$ cat config.mk
export PLATFORM = ihp-sg13g2
export DESIGN_NAME = etc_vehicle_emulator_flat
export DESIGN_NICKNAME = d
export VERILOG_FILES = /design/src/rtl/etc_pkg.sv /design/src/rtl/etc_vehicle_emulator_if.sv /design/src/rtl/etc_mm_stepper.sv /design/src/rtl/etc_vehicle_emulator.sv /design/src/flat_wrapper.sv
export SDC_FILE = /design/constraint.sdc
export NUM_CORES = 1
export LEC_CHECK = 0
export BUFFER_PORTS_ARGS = -buffer_cell sg13g2_buf_1
export CORE_MARGIN = 20
export CORE_UTILIZATION = 55
export CTS_CLUSTER_DIAMETER = 150
export CTS_CLUSTER_SIZE = 7
export DETAILED_ROUTE_END_ITERATION = 7
export MAX_ROUTING_LAYER = Metal4
export PLACE_DENSITY = 0.71
export SYNTH_ARGS = -nofsm -noshare
export SYNTH_HDL_FRONTEND = slang
export SYNTH_SLANG_ARGS = --single-unit
$ cat constraint.sdc
create_clock -name clk -period 3.1 [get_ports clk]
set_clock_uncertainty 0.1 [all_clocks]
set_input_delay 0.62 -clock clk [delete_from_list [all_inputs] [get_ports clk]]
set_output_delay 0.62 -clock clk [all_outputs]
set_load 0.02 [all_outputs]
$ cat src/rtl/etc_pkg.sv
// rtl/etc_pkg.sv - shared ETC lane constants, FSM encoding and window helper
//
// Purpose: constants and types shared by the vehicle emulator and the ETC
//   receiver, so both sides of the lane agree on sensor placement and on the
//   clock/speed/distance scaling.
// Ports: none (package).
package etc_pkg;

  localparam int WIDTH_SPEED = 14;
  localparam int WIDTH_POS   = 16;
  // clocks * km/h per mm at 50 MHz: 50e6 * 3.6 / 1000
  localparam int MM_DIV      = 180000;
  localparam int D2_MM       = 4800;
  localparam int D3_MM       = 12000;
  localparam int VEH_LEN_MM  = 1440;
  localparam int STOP_MM     = 500;

  typedef enum logic {
    ST_IDLE = 1'b0,
    ST_RUN  = 1'b1
  } etc_state_e;

  // True while the vehicle front lies within the window [lo, lo+len).
  function automatic logic in_window(input int unsigned pos,
                                     input int unsigned lo,
                                     input int unsigned len);
    return (pos >= lo) && (pos < lo + len);
  endfunction

endpackage

$ cat src/rtl/etc_vehicle_emulator_if.sv
// rtl/etc_vehicle_emulator_if.sv - command and lane-sensor bundle of the vehicle emulator
//
// Purpose: groups the pass command inputs and the emulated lane outputs.
// Signals:
//   start, speed_kmh, has_epass  command side (driven by master)
//   barrier                      barrier open flag, only with ETC_GEN_BARRIER_STOP_EN
//   sensor1..3, valid_Epass      emulated lane sensors (driven by slave)
//   busy, done                   pass status (driven by slave)
// Modports: master = command source, slave = emulator.
interface etc_vehicle_emulator_if #(
  parameter int WIDTH_SPEED = etc_pkg::WIDTH_SPEED
);

  logic                   start;
  logic [WIDTH_SPEED-1:0] speed_kmh;
  logic                   has_epass;
`ifdef ETC_GEN_BARRIER_STOP_EN
  logic                   barrier;
`endif
  logic                   sensor1;
  logic                   sensor2;
  logic                   sensor3;
  logic                   valid_Epass;
  logic                   busy;
  logic                   done;

`ifdef ETC_GEN_BARRIER_STOP_EN
  modport master (output start, speed_kmh, has_epass, barrier,
                  input  sensor1, sensor2, sensor3, valid_Epass, busy, done);
  modport slave  (input  start, speed_kmh, has_epass, barrier,
                  output sensor1, sensor2, sensor3, valid_Epass, busy, done);
`else
  modport master (output start, speed_kmh, has_epass,
                  input  sensor1, sensor2, sensor3, valid_Epass, busy, done);
  modport slave  (input  start, speed_kmh, has_epass,
                  output sensor1, sensor2, sensor3, valid_Epass, busy, done);
`endif

endinterface

$ cat src/rtl/etc_mm_stepper.sv
// rtl/etc_mm_stepper.sv - phase accumulator turning a speed into 1 mm step strobes
//
// Purpose: adds spd every enabled clock; each time the sum crosses MM_DIV
//   one millimetre of travel has elapsed and mm_step is asserted for that
//   cycle. Average step period is MM_DIV/spd clocks without a divider.
// Ports:
//   clk, reset_n  clock, asynchronous active-low reset
//   spd           speed in km/h (must stay below MM_DIV)
//   enable        advance the accumulator this cycle
//   clear         zero the accumulator (has priority over enable)
//   mm_step       combinational strobe, high in a cycle that completes 1 mm
module etc_mm_stepper #(
  parameter int WIDTH_SPEED = etc_pkg::WIDTH_SPEED,
  parameter int MM_DIV      = etc_pkg::MM_DIV
) (
  input  logic                   clk,
  input  logic                   reset_n,
  input  logic [WIDTH_SPEED-1:0] spd,
  input  logic                   enable,
  input  logic                   clear,
  output logic                   mm_step
);

  // Residue stays below MM_DIV and spd adds less than MM_DIV, so the
  // sum never overflows this width.
  localparam int ACC_W = WIDTH_SPEED + 18;

  logic [ACC_W-1:0] acc;
  logic [ACC_W-1:0] sum;

  assign sum     = acc + ACC_W'(spd);
  assign mm_step = enable && (sum >= ACC_W'(MM_DIV));

  always_ff @(posedge clk or negedge reset_n) begin
    if (!reset_n) begin
      acc <= '0;
    end else if (clear) begin
      acc <= '0;
    end else if (enable) begin
      acc <= mm_step ? (sum - ACC_W'(MM_DIV)) : sum;
    end
  end

endmodule

$ cat src/rtl/etc_vehicle_emulator.sv
// rtl/etc_vehicle_emulator.sv - vehicle emulator producing ETC lane sensor timing from a speed
//
// Purpose: on start, latches speed and E-pass presence, then moves a virtual
//   vehicle front through the lane 1 mm at a time and raises each loop sensor
//   while the vehicle covers it. Pulses done when the rear clears sensor3.
// Optional feature: ETC_GEN_BARRIER_STOP_EN adds the barrier input; the
//   vehicle waits STOP_MM before sensor3 until the barrier opens.
// Ports:
//   clk      system clock
//   reset_n  asynchronous active-low reset, aborts a pass without done
//   bus      etc_vehicle_emulator_if.slave (command in, sensors/status out)
module etc_vehicle_emulator
  import etc_pkg::*;
#(
  parameter int WIDTH_SPEED = etc_pkg::WIDTH_SPEED,
  parameter int WIDTH_POS   = etc_pkg::WIDTH_POS,
  parameter int MM_DIV      = etc_pkg::MM_DIV,
  parameter int D2_MM       = etc_pkg::D2_MM,
  parameter int D3_MM       = etc_pkg::D3_MM,
  parameter int VEH_LEN_MM  = etc_pkg::VEH_LEN_MM
`ifdef ETC_GEN_BARRIER_STOP_EN
  , parameter int STOP_MM   = etc_pkg::STOP_MM
`endif
) (
  input  logic                  clk,
  input  logic                  reset_n,
  etc_vehicle_emulator_if.slave bus
);

  localparam logic [WIDTH_POS-1:0] END_POS = WIDTH_POS'(D3_MM + VEH_LEN_MM);

  etc_state_e             state, state_next;
  logic [WIDTH_POS-1:0]   pos, pos_next;
  logic [WIDTH_SPEED-1:0] spd;
  logic                   epass, epass_next;
  logic                   accept, finish, stall, step_en, mm_step;
  logic                   busy_next, s1_next, s2_next, s3_next, valid_next;
  logic                   sensor1_q, sensor2_q, sensor3_q, valid_q, busy_q, done_q;

  assign accept  = (state == ST_IDLE) && bus.start && (bus.speed_kmh != '0);

`ifdef ETC_GEN_BARRIER_STOP_EN
  localparam logic [WIDTH_POS-1:0] STOP_POS = WIDTH_POS'(D3_MM - STOP_MM);
  // Only the exact stop point waits; once past it the barrier is irrelevant.
  assign stall = (pos == STOP_POS) && !bus.barrier;
`else
  assign stall = 1'b0;
`endif

  assign step_en = (state == ST_RUN) && !stall;

  etc_mm_stepper #(
    .WIDTH_SPEED (WIDTH_SPEED),
    .MM_DIV      (MM_DIV)
  ) u_stepper (
    .clk     (clk),
    .reset_n (reset_n),
    .spd     (spd),
    .enable  (step_en),
    .clear   (accept),
    .mm_step (mm_step)
  );

  always_comb begin
    pos_next = pos;
    if (accept) begin
      pos_next = '0;
    end else if (mm_step) begin
      pos_next = pos + WIDTH_POS'(1);
    end
  end

  assign finish = (state == ST_RUN) && (pos_next == END_POS);

  // State register
  always_ff @(posedge clk or negedge reset_n) begin
    if (!reset_n) begin
      state <= ST_IDLE;
    end else begin
      state <= state_next;
    end
  end

  // Next-state logic
  always_comb begin
    state_next = state;
    case (state)
      ST_IDLE: if (accept) state_next = ST_RUN;
      ST_RUN:  if (finish) state_next = ST_IDLE;
      default: state_next = ST_IDLE;
    endcase
  end

  // Output logic: sensors are decoded from the next position so they change
  // on the same edge as the position they reflect.
  always_comb begin
    busy_next  = (state_next == ST_RUN);
    epass_next = accept ? bus.has_epass : epass;
    s1_next    = busy_next && in_window(32'(pos_next), 0, VEH_LEN_MM);
    s2_next    = busy_next && in_window(32'(pos_next), D2_MM, VEH_LEN_MM);
    s3_next    = busy_next && in_window(32'(pos_next), D3_MM, VEH_LEN_MM);
    valid_next = s2_next && epass_next;
  end

  always_ff @(posedge clk or negedge reset_n) begin
    if (!reset_n) begin
      pos       <= '0;
      spd       <= '0;
      epass     <= 1'b0;
      sensor1_q <= 1'b0;
      sensor2_q <= 1'b0;
      sensor3_q <= 1'b0;
      valid_q   <= 1'b0;
      busy_q    <= 1'b0;
      done_q    <= 1'b0;
    end else begin
      pos       <= pos_next;
      epass     <= epass_next;
      if (accept) begin
        spd <= bus.speed_kmh;
      end
      sensor1_q <= s1_next;
      sensor2_q <= s2_next;
      sensor3_q <= s3_next;
      valid_q   <= valid_next;
      busy_q    <= busy_next;
      done_q    <= finish;
    end
  end

  assign bus.sensor1     = sensor1_q;
  assign bus.sensor2     = sensor2_q;
  assign bus.sensor3     = sensor3_q;
  assign bus.valid_Epass = valid_q;
  assign bus.busy        = busy_q;
  assign bus.done        = done_q;

endmodule
$ cat src/flat_wrapper.sv
// flat-port wrapper written by rule: the top's interface ports become plain ports
module etc_vehicle_emulator_flat import etc_pkg::*;
#(
  parameter int WIDTH_SPEED = etc_pkg::WIDTH_SPEED,
  parameter int WIDTH_POS   = etc_pkg::WIDTH_POS,
  parameter int MM_DIV      = etc_pkg::MM_DIV,
  parameter int D2_MM       = etc_pkg::D2_MM,
  parameter int D3_MM       = etc_pkg::D3_MM,
  parameter int VEH_LEN_MM  = etc_pkg::VEH_LEN_MM

)
  (clk, reset_n, bus_start, bus_speed_kmh, bus_has_epass, bus_sensor1, bus_sensor2, bus_sensor3, bus_valid_Epass, bus_busy, bus_done);
  etc_vehicle_emulator_if #(.WIDTH_SPEED(WIDTH_SPEED)) bus_i ();
  input  logic clk;
  input  logic reset_n;
  input wire logic [$bits(bus_i.start)-1:0] bus_start;
  input wire logic [$bits(bus_i.speed_kmh)-1:0] bus_speed_kmh;
  input wire logic [$bits(bus_i.has_epass)-1:0] bus_has_epass;
  output wire logic [$bits(bus_i.sensor1)-1:0] bus_sensor1;
  output wire logic [$bits(bus_i.sensor2)-1:0] bus_sensor2;
  output wire logic [$bits(bus_i.sensor3)-1:0] bus_sensor3;
  output wire logic [$bits(bus_i.valid_Epass)-1:0] bus_valid_Epass;
  output wire logic [$bits(bus_i.busy)-1:0] bus_busy;
  output wire logic [$bits(bus_i.done)-1:0] bus_done;
  assign bus_i.start = bus_start;
  assign bus_i.speed_kmh = bus_speed_kmh;
  assign bus_i.has_epass = bus_has_epass;
  assign bus_sensor1 = bus_i.sensor1;
  assign bus_sensor2 = bus_i.sensor2;
  assign bus_sensor3 = bus_i.sensor3;
  assign bus_valid_Epass = bus_i.valid_Epass;
  assign bus_busy = bus_i.busy;
  assign bus_done = bus_i.done;
  etc_vehicle_emulator #(.WIDTH_SPEED(WIDTH_SPEED), .WIDTH_POS(WIDTH_POS), .MM_DIV(MM_DIV), .D2_MM(D2_MM), .D3_MM(D3_MM), .VEH_LEN_MM(VEH_LEN_MM)) u_core (.clk(clk), .reset_n(reset_n), .bus(bus_i));
endmodule
---- Word level (Yosys, flattened, before mapping) ----
Index checks and enable logic that the tools add are counted.
word-level totals
  ROM bits ................................ 0
  latch bits .............................. 0
  input port bits ......................... 18
  memories ................................ 0
  bits in writable memories ............... 0
  bits in registers ....................... 69
  word-level logic and storage cells ...... 42
  output and inout bits ................... 6
cells by class
  bitwise logic cells ..................... 1
  shift operators ......................... 0
  div/mod/pow operators ................... 0
  $mul .................................... 0
  $add $sub $neg .......................... 3
  $lt $le $gt $ge ......................... 6
  muxes and demuxes ....................... 9
  eq/ne operators ......................... 1
  reductions and logical operators ........ 12
operators with widths
  cell                                                                 number
  2-to-1 mux 32 bit                                                    3
  adder 32 x 14 -> 32 bit                                              1
  greater-or-equal comparator 32 x 18 -> 1 bit, second input constant  1
  2-to-1 mux 16 bit                                                    2
  subtractor 32 x 18 -> 32 bit, second input constant                  1
  adder 16 x 1 -> 16 bit, second input constant                        1
  equality test 16 x 14 -> 1 bit, second input constant                1
  greater-or-equal comparator 16 x 13 -> 1 bit, second input constant  1
  greater-or-equal comparator 16 x 14 -> 1 bit, second input constant  1
  less-than comparator 16 x 11 -> 1 bit, second input constant         1
  less-than comparator 16 x 13 -> 1 bit, second input constant         1
  less-than comparator 16 x 14 -> 1 bit, second input constant         1
  nonzero test 14 bit                                                  1
  logical AND 1 bit                                                    10
  2-to-1 mux 1 bit                                                     3
  case mux 1 bit (2 select lines)                                      1
  nonzero test 2 bit                                                   1
  NOT 1 bit                                                            1

---- Depth between registers and ports, before layout ----
Gate-level depths: netlist of the first run.
  depth after elaboration ................. 11
  gate-level depth with buffers ........... 17
  depth with buffers taken out ............ 13

---- Cells and area by module ----
A second synthesis of the first run with hierarchy kept.
unflattened totals
  cells, all modules ...................... 664
  area, all modules ....................... 9421.8 um2
by module, submodules not included
  module                instances  sequential area each (um2)  area an instance (um2)  cells an instance
  etc_mm_stepper        1          1567.6                      5992.7                  476
  etc_vehicle_emulator  1          1812.6                      3429.1                  188

---- Worst setup path after synthesis of the first run ----
OpenSTA, ideal clock, no wires.
  kind .................................... flip-flop to flip-flop
  start ................................... register u_core.u_stepper.acc[2]
  end ..................................... register u_core.valid_q, in the netlist u_core.bus.valid_Epass
  arrival ................................. 2.354 ns
  period minus slack after synthesis ...... 2.571 ns
  library setup time ...................... 0.117 ns
  buffers on the path ..................... 3
  cell stages (with the launch flop) ...... 17
  path slack .............................. 0.529 ns
  data required time ...................... 2.883 ns
  path through ............................ dfrbpq_1 buf_8 xor2_1 and2_1 buf_8 a221oi_1 or4_2 a21oi_2 a221oi_1 nor3_2 nand3_1 buf_8 a21oi_1 mux2_1 or4_1 a221oi_1 and2_1
on the way
  cells in the longest elaborated chain, start to end .. 11
  elaborated cells on any way between the ends .. 14
  those cells by class .................... 1 x add/sub; 3 x order compare; 1 x eq/ne; 4 x mux; 5 x reduce/logical
RTL lines
  item                                                                                                  line                         text
  start: declaration                                                                                    etc_mm_stepper.sv:28         logic [ACC_W-1:0] acc;
  start signal: assignment                                                                              etc_mm_stepper.sv:40         acc <= mm_step ? (sum - ACC_W'(MM_DIV)) : sum;
  adder 32 x 14 -> 32 bit (*)                                                                           etc_mm_stepper.sv:31         assign sum = acc + ACC_W'(spd);
  greater-or-equal comparator 32 x 18 -> 1 bit (*)                                                      etc_mm_stepper.sv:32         assign mm_step = enable && (sum >= ACC_W'(MM_DIV));
  logical AND 1 bit (*)                                                                                 etc_mm_stepper.sv:32
  2-to-1 mux 16 bit (*)                                                                                 etc_vehicle_emulator.sv:68   end else if (mm_step) begin
  2-to-1 mux 16 bit (*)                                                                                 etc_vehicle_emulator.sv:66   if (accept) begin
  parallel branches: the longest is 4 deep, another holds greater-or-equal comparator 16 x 13 -> 1 bit  --
  logical AND 1 bit (*)                                                                                 etc_vehicle_emulator.sv:100  s2_next = busy_next && in_window(32'(pos_next), D2_MM, VEH_LEN_MM);
  via u_core.s2_next                                                                                    etc_vehicle_emulator.sv:37   logic busy_next, s1_next, s2_next, s3_next, valid_next;
  logical AND 1 bit (*)                                                                                 etc_vehicle_emulator.sv:102  valid_next = s2_next && epass_next;
  via u_core.valid_next                                                                                 etc_vehicle_emulator.sv:37
  end signal: assignment                                                                                etc_vehicle_emulator.sv:125  valid_q <= valid_next;
  end: declaration                                                                                      etc_vehicle_emulator.sv:38   logic sensor1_q, sensor2_q, sensor3_q, valid_q, busy_q, done_q;
Mark *: on every way through the listed nets, which the timed path passes.
A chain may end at the register's enable or synchronous reset.

---- Worst setup path in the final report of the first run ----
  start ................................... register u_core.u_stepper.acc[0]
  end ..................................... register u_core.busy_q, in the netlist u_core.bus.busy
on the way
  cells in the longest elaborated chain, start to end .. 9
RTL lines
  item                                          line                         text
  adder 32 x 14 -> 32 bit                       etc_mm_stepper.sv:31
  greater-or-equal comparator 32 x 18 -> 1 bit  etc_mm_stepper.sv:32
  logical AND 1 bit                             etc_mm_stepper.sv:32
  2-to-1 mux 16 bit                             etc_vehicle_emulator.sv:68
  2-to-1 mux 16 bit                             etc_vehicle_emulator.sv:66
  equality test 16 x 14 -> 1 bit                etc_vehicle_emulator.sv:73   assign finish = (state == ST_RUN) && (pos_next == END_POS);
  logical AND 1 bit                             etc_vehicle_emulator.sv:73
  via u_core.finish                             etc_vehicle_emulator.sv:36   logic accept, finish, stall, step_en, mm_step;
  2-to-1 mux 1 bit                              etc_vehicle_emulator.sv:89   ST_RUN: if (finish) state_next = ST_IDLE;
  case mux 1 bit (2 select lines)               etc_vehicle_emulator.sv:87   case (state)
  via u_core.busy_next                          etc_vehicle_emulator.sv:37
  end signal: assignment                        etc_vehicle_emulator.sv:126  busy_q <= busy_next;
  end: declaration                              etc_vehicle_emulator.sv:38
The timed path passes the listed nets, and every way through them passes these cells.

==> results of run 1 <==
## flip-flops by register name (all words and copies together), names as in the netlist
name	cells
u_core.epass	1
u_core.bus.done	1
u_core.pos	16
u_core.bus.sensor3	1
u_core.bus.sensor2	1
u_core.bus.busy	1
u_core.bus.valid_Epass	1
u_core.u_stepper.acc	32
u_core.bus.sensor1	1
u_core.spd	14
## logic make-up (layout without fill, tap and decap cells)
group	count (synthesis)	after routing	share of synthesized area, %
xor gates and xnor gates	70	70	10.7
muxes	23	23	4.41
AOI/OAI and AO/OA	142	142	15.5
and+or+nand+nor	279	279	26.6
buffers and inverters	82	125	7.11
DFF	69	69	35.7
## cell usage after synthesis, drive strengths merged (20+ instances only)
library cell | n | area share (%)
dfrbpq | 69 | 36
buf | 59 | 5.8
xnor2 | 50 | 7.7
nor2 | 52 | 4.0
inv | 23 | 1.3
o21ai | 65 | 6.2
nand3 | 37 | 3.5
xor2 | 20 | 3.1
mux2 | 23 | 4.4
a21oi | 29 | 2.9
nand2 | 65 | 5.0
## worst max-delay path by stage
stage | end | cells past startpoint | startpoint
after floorplan | u_core.bus.valid_Epass | 16 | u_core.u_stepper.acc[2]
after global placement | u_core.bus.valid_Epass | 14 | u_core.u_stepper.acc[0]
after detailed placement | u_core.bus.valid_Epass | 14 | u_core.u_stepper.acc[2]
after CTS | u_core.bus.valid_Epass | 14 | u_core.u_stepper.acc[0]
after global routing | u_core.bus.busy | 16 | u_core.u_stepper.acc[0]
final | u_core.bus.busy | 16 | u_core.u_stepper.acc[0]
## final cells by class
type | instances | area (um^2)
flip-flops and latches | 69 | 3380
multi-input cells | 514 | 5420
clock inverters | 11 | 59.9
clock buffers | 17 | 392
inverters | 23 | 125
fillers | 910 | 6910
repair buffers | 74 | 553
## per-stage QoR
step                       TNS, ns  hold slack [ns]
after CTS                        0            0.218
after detailed placement         0            0.207
after floorplan                  0            0.172
after global placement           0            0.184
final                            0            0.216
after global routing      -0.00174            0.245
## report_power, final
part	switching [mW]	internal [mW]	total, mW
logic	0.850	0.714	1.56
clock network	0.264	0.399	0.663
registers	0.246	1.64	1.89
total	1.36	2.75	4.11
## what timing repair did
item	CTS	global route
setup buffers	0	7
hold endpoints to repair	0	0
hold buffers	0	0
resized for setup	0	1
endpoints found under the setup margin	0	12
## routing by layer
metal | part of all wire [%] | routed length (um)
Metal4 | 3.5 | 621
Metal3 | 45 | 8020
Metal5 | 0 | 0
Metal2 | 51 | 9020
## worst reg2reg max path: cells and delay by family (launching register included)
kind                      cells  stage delay, ns
AOI/OAI and AO/OA             8            1.19
xor gates and xnor gates      1            0.20
buffers and inverters         3            0.45
DFF                           1            0.23
and+or+nand+nor               4            0.63
==> results.md, run 1 <==
- Rows: 34
- Crit-path cells: a21oi_1 > o21ai_1 > buf_1 > a221oi_1 > buf_2 > a21o_1 > a221oi_1 > a221oi_1 > xnor2_1 > and3_1 > o21ai_1 > buf_1 > or2_1 > a221oi_1 > and4_1 > nor2_1
- Hold Path End: u_core.u_stepper.acc[22]
- Hold Crit Depth: 2
- Worst path arrival time: 3.01 ns
- Post-synthesis register bit count: 69
- Worst R2R Start: u_core.u_stepper.acc[0]
- Crit Path Category: flop to flop
- Post-synth top flop: dfrbpq_1
- Worst r2r path cells: 16
- Metal3 Track Usage GR: 13.3%
- Port buffer count: 23
- Final setup vio count: 0
- Maximum clock rate: 343 MHz
- Cell Area, Synth: 0.00947 mm^2
- Commonest non-fill, non-tap cell in the layout: buf_1
- N_diodes: 0
- Initial antenna violation count: 0
- CP delay by family, top: compound AO/OA/AOI/OAI gates
- Die Width: 171 um
- Total power draw: 4.11 mW
- Number of H-tree levels: 4
- Starting Density: 56.2%
- Mapped Avg Cell Area: 14.2 um^2
- Final worst setup slack: 0.188 ns
- DRT iter0 DRCs: 276
- Worst slew pin tran: 0.497 ns
- GRT Metal4 Usage: 0.110%
- Slowest cell on crit path: and3_1
- GRT Total Usage: 11.9%
- Final Hold Viols: 0
- Core Region: 0.0168 mm^2
- Startpoint Class: flop
- Placed cell area: 0.00941 mm^2
- Violated checks: fanout limit
- VDD IR-drop max: 5.61 mV
- Crit end category: flop
- Power per Cell Area: 414 mW/mm^2
- Global-route wire length before repair: 29000 um
- Largest net degree at the start of global routing: 17
- Remaining global-route overflow: 0
- Max-fanout violation count: 1
- Post-synth cell types: 35
- Post-detail-place hpwl: 13400 um
- # DRC: 0
- Fin area: 0.00993 mm^2
- Worst-path clk slew: 0.03 ns
- I/O pin count: 24
- Die Ht: 171 um
- Sequential fraction of the synthesis area: 35.7%
- CP max stage delay: 0.26 ns
- Crit path buf inv count: 3
- GR Layer Usage Metal2: 21.7%
- Most frequent cells in the layout: 71 x buf_1, 69 x dfrbpq_1, 65 x o21ai_1, 63 x nand2_1, 52 x nor2_1
- Gate Count Post-Synth: 665
- RePlAce Congestion: 0.595
- Tcrit/Tclk final: 93.9%
- CTS root buf: buf_4
- Max Root-Sink Buffers: 2
- Worst-path fanout max: 8
- Pre-CTS setup slack: 0.159 ns
- Via density: 6.69
- Net Count, Synth: 683
- Num tapcells: 0
- Vias: 4740
- CTS tree: built
- CTS Buf Count: 17
- Period minus WS final: 2.91 ns
- Die area: 0.0293 mm^2
- Vias in the first global route: 4735
- Fin. max-slew vios: 0
- Reg-to-reg endpoint: u_core.bus.busy
- Worst-Skew Late Latency: 0.33 ns
- Gr busiest metal: Metal2
- HP Start: u_core.u_stepper.acc[22]
- Share of cells above drive strength 1: 4.10%
- Critical Path RT: 3.20 ns
- FF-to-FF setup slack: 0.19 ns
- Cell mode on critical path: a221oi_1
- Detailed Route WL: 17700 um
- Pre-antenna DRT Iters: 4
- Run status: complete, but fails checks
- Routed wire per std cell: 24.9 um
- Yosys warnings: 1
- Leakage: 479 nW
- Cells after DPL: 673
- Cell Count, Final, Fillers Out: 708
- Maxcap violations: 0
- Slew headroom: 80.2%
- Final ANT Viol Nets: 0
- Fin util: 59.0%
- CTS sink count: 69
- HP Class: flop to flop
- Area added between synthesis and finish: 4.86%
- Final nets: 717
(Power assumes the default switching activity.)
==> run 2, diff against run 1 <==
==> constraint.sdc (replaced) <==
create_clock -name clk -period 3.2 [get_ports clk]
set_clock_uncertainty 0.1 [all_clocks]
set_input_delay 0.64 -clock clk [delete_from_list [all_inputs] [get_ports clk]]
set_output_delay 0.64 -clock clk [all_outputs]
set_load 0.02 [all_outputs]
==> results.md, run 2 (synthesized netlist as in run 1, its figures left out) <==
- Combinational Power Share: 37.9% (was 38.0%)
- Via density: 6.78 (was 6.69)
- Violated checks: fanout limit (unchanged)
- Global-route wire length before repair: 29000 um (about the same)
- Hold Buf Count CTS: 0 (unchanged)
- Psw: 1.32 mW (was 1.36 mW)
- Vias in the first global route: 4757 (was 4735)
- Slowest cell on crit path: nand3_1 (was and3_1)
- VDD IR-drop max: 9.99 mV (was 5.61 mV)
- Tcrit/Tclk final: 92.0% (was 93.9%)
- RSZ-0062 raised after global routing: no
- GRT Total Usage: 11.8% (was 11.9%)
- Fin. max-slew vios: 0 (unchanged)
- Number of H-tree levels: 4 (unchanged)
- Worst-path clk slew: 0.03 ns (about the same)
- Core Region: 0.0168 mm^2 (unchanged)
- Max reg flops: 32 (unchanged)
- RePlAce Congestion: 0.576 (was 0.595)
- Run status: complete, but fails checks (unchanged)
- Remaining global-route overflow: 0 (unchanged)
- CTS tree: built (unchanged)
- Worst-path fanout max: 7 (was 8)
- Cells after DPL: 672 (was 673)
- Die Width: 171 um (unchanged)
- Leakage: 479 nW (about the same)
- Startpoint Class: flop (unchanged)
- HP Class: flop to flop (unchanged)
- Final nets: 715 (was 717)
- Max-fanout violation count: 1 (unchanged)
- Area added between synthesis and finish: 4.62% (was 4.86%)
- # DRC: 0 (unchanged)
- Port buffer count: 23 (unchanged)
- DRT iter0 DRCs: 343 (was 276)
- FF-to-FF setup slack: 0.26 ns (was 0.19 ns)
- Share of cells above drive strength 1: 4.25% (was 4.10%)
- Final Hold Viols: 0 (unchanged)
- WHS: 0.214 ns (was 0.216 ns)
- Worst-Skew Late Latency: 0.33 ns (about the same)
- Post-detail-place hpwl: 13300 um (was 13400 um)
- Power per Cell Area: 403 mW/mm^2 (was 414 mW/mm^2)
- Hold Crit Depth: 2 (unchanged)
- Num tapcells: 0 (unchanged)
- Crit Path Category: flop to flop (unchanged)
- N_diodes: 0 (unchanged)
- Starting Density: 56.2% (unchanged)
- Total power draw: 3.99 mW (was 4.11 mW)
- Switch share: 33.1% (was 33.0%)
- Commonest non-fill, non-tap cell in the layout: dfrbpq_1 (was buf_1)
- CP max stage delay: 0.28 ns (was 0.26 ns)
- Worst slew pin tran: 0.352 ns (was 0.497 ns)
- I/O pin count: 24 (unchanged)
- Critical path depth in cells: 14 (was 16)
- Most frequent cells in the layout: 69 x dfrbpq_1, 68 x buf_1, 65 x o21ai_1, 63 x nand2_1, 52 x nor2_1 (was 71 x buf_1, 69 x dfrbpq_1, 65 x o21ai_1, 63 x nand2_1, 52 x nor2_1)
- Setup crit end: u_core.bus.valid_Epass (was u_core.bus.busy)
- Maximum clock rate: 340 MHz (was 343 MHz)
- Crit end category: flop (unchanged)
- Clock power frac: 16.1% (about the same)
- Worst path arrival time: 3.06 ns (was 3.01 ns)
- Fin util: 58.8% (was 59.0%)
- CTS sink count: 69 (unchanged)
- Cell Count, Final, Fillers Out: 706 (was 708)
- Worst r2r path cells: 14 (was 16)
- Period minus WS final: 2.94 ns (was 2.91 ns)
- Routed wire per std cell: 25.0 um (was 24.9 um)
- Maxcap violations: 0 (unchanged)
- Max Root-Sink Buffers: 2 (unchanged)
- Crit-path cells: xor2_1 > and2_1 > a221oi_1 > or4_2 > a21oi_2 > buf_1 > a21o_2 > o21ai_1 > nand3_1 > o21ai_1 > mux2_1 > or4_1 > a221oi_1 > and2_1 (was a21oi_1 > o21ai_1 > buf_1 > a221oi_1 > buf_2 > a21o_1 > a221oi_1 > a221oi_1 > xnor2_1 > and3_1 > o21ai_1 > buf_1 > or2_1 > a221oi_1 > and4_1 > nor2_1)
- Final setup vio count: 0 (unchanged)
- Setup crit start: u_core.u_stepper.acc[2] (was u_core.u_stepper.acc[0])
- Initial antenna violation count: 0 (unchanged)
- Reg-to-reg endpoint: u_core.bus.valid_Epass (was u_core.bus.busy)
- Worst R2R Start: u_core.u_stepper.acc[2] (was u_core.u_stepper.acc[0])
- Biggest regs: u_core.u_stepper.acc: 32 flops, u_core.pos: 16 flops, u_core.spd: 14 flops (unchanged)
- Largest register by flop count: u_core.u_stepper.acc (unchanged)
- Die Ht: 171 um (unchanged)
- Die area: 0.0293 mm^2 (unchanged)
- Slew headroom: 86.0% (was 80.2%)
- Final ANT Viol Nets: 0 (unchanged)
- Reg power frac: 45.9% (about the same)
- Vias: 4785 (was 4740)
- CP delay by family, top: compound AO/OA/AOI/OAI gates (unchanged)
- Largest net degree at the start of global routing: 17 (unchanged)
- Pint: 2.67 mW (was 2.75 mW)
- Crit path buf inv count: 1 (was 3)
- Rows: 34 (unchanged)
- CTS Buf Count: 17 (unchanged)
- Critical Path RT: 3.32 ns (was 3.20 ns)
- Detailed Route WL: 17600 um (was 17700 um)
- Total negative setup slack: 0 ns (unchanged)
- CTS root buf: buf_4 (unchanged)
- Pre-antenna DRT Iters: 4 (unchanged)
run 2: cell types whose count changed in the layout (fill, tap and decap cells not counted):
cell | before | now
buf_4 | 3 | 1
buf_1 | 71 | 68
buf_2 | 1 | 4
run 2: power by group through the flow:
stage                     Combinational, mW  Sequential [mW]  Clock, mW
after CTS                              1.48             1.83      0.657
after global placement                 1.44             1.82          0
after detailed placement               1.46             1.84          0
after global routing                   1.68             1.86      0.697
after floorplan                        1.37             1.70          0
final                                  1.51             1.83      0.644
run 2: timing repair:
| action | in CTS | in global routing |
|---|---|---|
| setup buffers | 0 | 6 |
| gates resized for setup | 0 | 1 |
| endpoints found under the setup margin | 0 | 7 |
| endpoints found under the hold margin | 0 | 0 |
run 2: worst min path at each step:
stage | startpoint | slack, ns | end
2_1_floorplan | u_core.u_stepper.acc[22] | 0.17 | u_core.u_stepper.acc[22]
3_3_place_gp | u_core.u_stepper.acc[22] | 0.20 | u_core.u_stepper.acc[22]
3_5_place_dp | u_core.u_stepper.acc[10] | 0.21 | u_core.u_stepper.acc[10]
4_1_cts | u_core.u_stepper.acc[10] | 0.22 | u_core.u_stepper.acc[10]
5_1_grt | u_core.epass | 0.24 | u_core.epass
6_report | u_core.u_stepper.acc[10] | 0.21 | u_core.u_stepper.acc[10]
run 2: layer usage:
layer	track usage (%)	routed length (um)	part of all wire [%]
Metal4	0.0472	683	3.9
Metal5	-	0	0
Metal2	21.3	9060	51
Metal3	13.5	7880	45
run 2: layout make-up:
cell class | count | area [um^2]
Fill cell | 923 | 6930
Multi-Input combinational cell | 514 | 5420
Sequential cell | 69 | 3380
Timing Repair Buffer | 72 | 530
Clock buffer | 17 | 392
Inverter | 23 | 125
Clock inverter | 11 | 59.9
run 2: worst min-delay path: cells and delay by family (launching register included):
family,cells,cell delay (ns)
flops,1,0.20
simple gates,1,0.04
compound gates,1,0.04
run 2: per-stage QoR:
| step | worst slack, ns | cell area (um^2) |
|---|---|---|
| floorplan | 0.629 | 9470 |
| global placement | 0.305 | 9410 |
| detailed placement | 0.112 | 9410 |
| CTS | 0.113 | 9860 |
| global route | 0.0320 | 9910 |
| finish | 0.256 | 9910 |
==> run 3, diff against run 2 <==
--- a/config.mk
+++ b/config.mk
@@ -8,6 +8,7 @@
 export BUFFER_PORTS_ARGS = -buffer_cell sg13g2_buf_1
 export CORE_MARGIN = 20
 export CORE_UTILIZATION = 55
+export CTS_BUF_LIST = sg13g2_buf_16
 export CTS_CLUSTER_DIAMETER = 150
 export CTS_CLUSTER_SIZE = 7
 export DETAILED_ROUTE_END_ITERATION = 7
==> constraint.sdc (replaced) <==
create_clock -name clk -period 3 [get_ports clk]
set_clock_uncertainty 0.1 [all_clocks]
set_input_delay 0.6 -clock clk [delete_from_list [all_inputs] [get_ports clk]]
set_output_delay 0.6 -clock clk [all_outputs]
set_load 0.02 [all_outputs]
==> results.md, run 3 (synthesized netlist as in run 1, its figures left out) <==
- Run status: complete, but fails checks (unchanged)
- Violated checks: fanout limit (unchanged)
- Largest register by flop count: u_core.u_stepper.acc (unchanged)
- RSZ-0062 raised after global routing: yes (was no)
- Fin util: 61.5% (was 58.8%)
- Core Region: 0.0168 mm^2 (unchanged)
- Seq. cell area: 0.00338 mm^2 (unchanged)
- Number of H-tree levels: 4 (unchanged)
- HP Start: u_core.u_stepper.acc[22] (was u_core.u_stepper.acc[10])
- Total power draw: 4.76 mW (was 3.99 mW)
- Routed wire per std cell: 25.1 um (was 25.0 um)
- Remaining global-route overflow: 0 (unchanged)
- GRT Metal4 Usage: 0.220% (was 0.0472%)
- Commonest non-fill, non-tap cell in the layout: buf_1 (was dfrbpq_1)
- Metal3 Track Usage GR: 13.1% (was 13.5%)
- Worst slew pin tran: 0.489 ns (was 0.352 ns)
- Via density: 6.68 (was 6.78)
- Clock power frac: 24.6% (was 16.1%)
- CTS tree: built (unchanged)
- GRT Total Usage: 11.8% (about the same)
- Combinational Power Share: 34.3% (was 37.9%)
- Worst path arrival time: 2.85 ns (was 3.06 ns)
- Period minus WS final: 2.85 ns (was 2.94 ns)
- Reg power frac: 41.2% (was 45.9%)
- Psw: 1.49 mW (was 1.32 mW)
- Post-detail-place hpwl: 13300 um (about the same)
- Final nets: 722 (was 715)
- Pint: 3.27 mW (was 2.67 mW)
- Worst-Skew Late Latency: 0.22 ns (was 0.33 ns)
- Final ANT Viol Nets: 0 (unchanged)
- Final setup vio count: 0 (unchanged)
- Multi-input logic area: 0.00543 mm^2 (was 0.00542 mm^2)
- Final Hold Viols: 0 (unchanged)
- GR Layer Usage Metal2: 21.8% (was 21.3%)
- CTS Buf Count: 17 (unchanged)
- Power per Cell Area: 460 mW/mm^2 (was 403 mW/mm^2)
- Leakage: 461 nW (was 479 nW)
- Global-route wire length before repair: 28900 um (was 29000 um)
- FF-to-FF setup slack: 0.15 ns (was 0.26 ns)
- Share of cells above drive strength 1: 4.91% (was 4.25%)
- Switch share: 31.3% (was 33.1%)
- Detailed Route WL: 17900 um (was 17600 um)
- VDD IR-drop max: 12.3 mV (was 9.99 mV)
- Fin area: 0.0104 mm^2 (was 0.00991 mm^2)
- Slew headroom: 80.5% (was 86.0%)
- Vias: 4763 (was 4785)
- Maximum clock rate: 351 MHz (was 340 MHz)
- Maxcap violations: 0 (unchanged)
- Filler instances: 895 (was 923)
- Total negative setup slack: 0 ns (unchanged)
- Max reg flops: 32 (unchanged)
- Initial antenna violation count: 0 (unchanged)
- Hold Buf Count CTS: 0 (unchanged)
- Max-fanout violation count: 1 (unchanged)
- Critical Path RT: 3.00 ns (was 3.32 ns)
- Gr busiest metal: Metal2 (unchanged)
- Startpoint Class: flop (unchanged)
- Worst-path fanout max: 8 (was 7)
- Largest net degree at the start of global routing: 17 (unchanged)
- Worst-path clk slew: 0.02 ns (was 0.03 ns)
- Biggest regs: u_core.u_stepper.acc: 32 flops, u_core.pos: 16 flops, u_core.spd: 14 flops (unchanged)
- N_diodes: 0 (unchanged)
- Vias in the first global route: 4728 (was 4757)
- # DRC: 0 (unchanged)
- Fin. max-slew vios: 0 (unchanged)
- Reg-to-reg endpoint: u_core.bus.valid_Epass (unchanged)
- Die Width: 171 um (unchanged)
- Starting Density: 56.2% (unchanged)
- Num tapcells: 0 (unchanged)
- Rows: 34 (unchanged)
- Crit end category: flop (unchanged)
- WHS: 0.219 ns (was 0.214 ns)
- Hold Path End: u_core.u_stepper.acc[22] (was u_core.u_stepper.acc[10])
- Area added between synthesis and finish: 9.35% (was 4.62%)
- CTS sink count: 69 (unchanged)
- CTS root buf: buf_16 (was buf_4)
- RePlAce Congestion: 0.588 (was 0.576)
- Pre-antenna DRT Iters: 4 (unchanged)
- Die area: 0.0293 mm^2 (unchanged)
- Max Root-Sink Buffers: 2 (unchanged)
- I/O pin count: 24 (unchanged)
- Tcrit/Tclk final: 95.0% (was 92.0%)
- Crit Path Category: flop to flop (unchanged)
- Hold Crit Depth: 2 (unchanged)
- Die Ht: 171 um (unchanged)
- HP Class: flop to flop (unchanged)
- Placed cell area: 0.00943 mm^2 (was 0.00941 mm^2)
- Port buffer count: 23 (unchanged)
- Worst r2r path cells: 14 (unchanged)
- DRT iter0 DRCs: 323 (was 343)
- Worst R2R Start: u_core.u_stepper.acc[2] (unchanged)
- Most frequent cells in the layout: 74 x buf_1, 69 x dfrbpq_1, 65 x o21ai_1, 64 x nand2_1, 51 x nor2_1 (was 69 x dfrbpq_1, 68 x buf_1, 65 x o21ai_1, 63 x nand2_1, 52 x nor2_1)
## run 3: layer usage
| layer | wire [um] | vias to the layer above |
|---|---|---|
| Metal5 | 0 | - |
| Metal4 | 746 | 0 |
| Metal3 | 7820 | 124 |
| Metal2 | 9310 | 2205 |
| Metal1 | - | 2434 |
## run 3: how the worst max path moves through the flow
stage	from	slack, ns	endpoint
after detailed placement	u_core.spd[0]	0.06	u_core.bus.valid_Epass
after CTS	u_core.spd[0]	0.05	u_core.bus.valid_Epass
final	u_core.u_stepper.acc[2]	0.15	u_core.bus.valid_Epass
after global routing	u_core.spd[2]	-0.03	u_core.bus.valid_Epass
after global placement	u_core.spd[0]	0.17	u_core.bus.valid_Epass
after floorplan	u_core.u_stepper.acc[2]	0.43	u_core.bus.valid_Epass
## run 3: per-stage QoR
| stage | instances | setup slack [ns] |
|---|---|---|
| after floorplan | 665 | 0.429 |
| after global placement | 676 | 0.174 |
| after detailed placement | 676 | 0.0552 |
| after CTS | 704 | 0.0478 |
| after global routing | 713 | -0.0340 |
| final | 713 | 0.151 |
## run 3: power groups by stage
stage	clock, mW	sequential (mW)	combinational, mW
detailed placement	0	1.96	1.56
global route	1.23	2.00	1.81
floorplan	0	1.81	1.46
finish	1.17	1.96	1.63
global placement	0	1.95	1.53
CTS	1.18	1.96	1.59
## run 3: final cells by class
cell class | count | area share [%]
sequential | 69 | 32.6
timing repair buffer | 79 | 5.68
multi-input combinational | 514 | 52.5
inverter | 23 | 1.21
clock buffer | 17 | 7.44
clock inverter | 11 | 0.578
## run 3: repair_timing
item                                    in CTS  in global routing
endpoints found under the setup margin       0                 23
setup buffers                                0                  9
gates resized for setup                      0                  6
## run 3: worst max-delay path, cell delays in order (launching register included)
cell and delay (ns):
dfrbpq_1 0.24, xor2_1 0.12, and2_1 0.16, a221oi_1 0.24, or4_2 0.19, a21oi_2 0.06, buf_1 0.16, a21o_2 0.18
o21ai_1 0.17, nand3_1 0.23, o21ai_1 0.20, mux2_1 0.22, or4_1 0.19, a221oi_1 0.16, and2_1 0.12
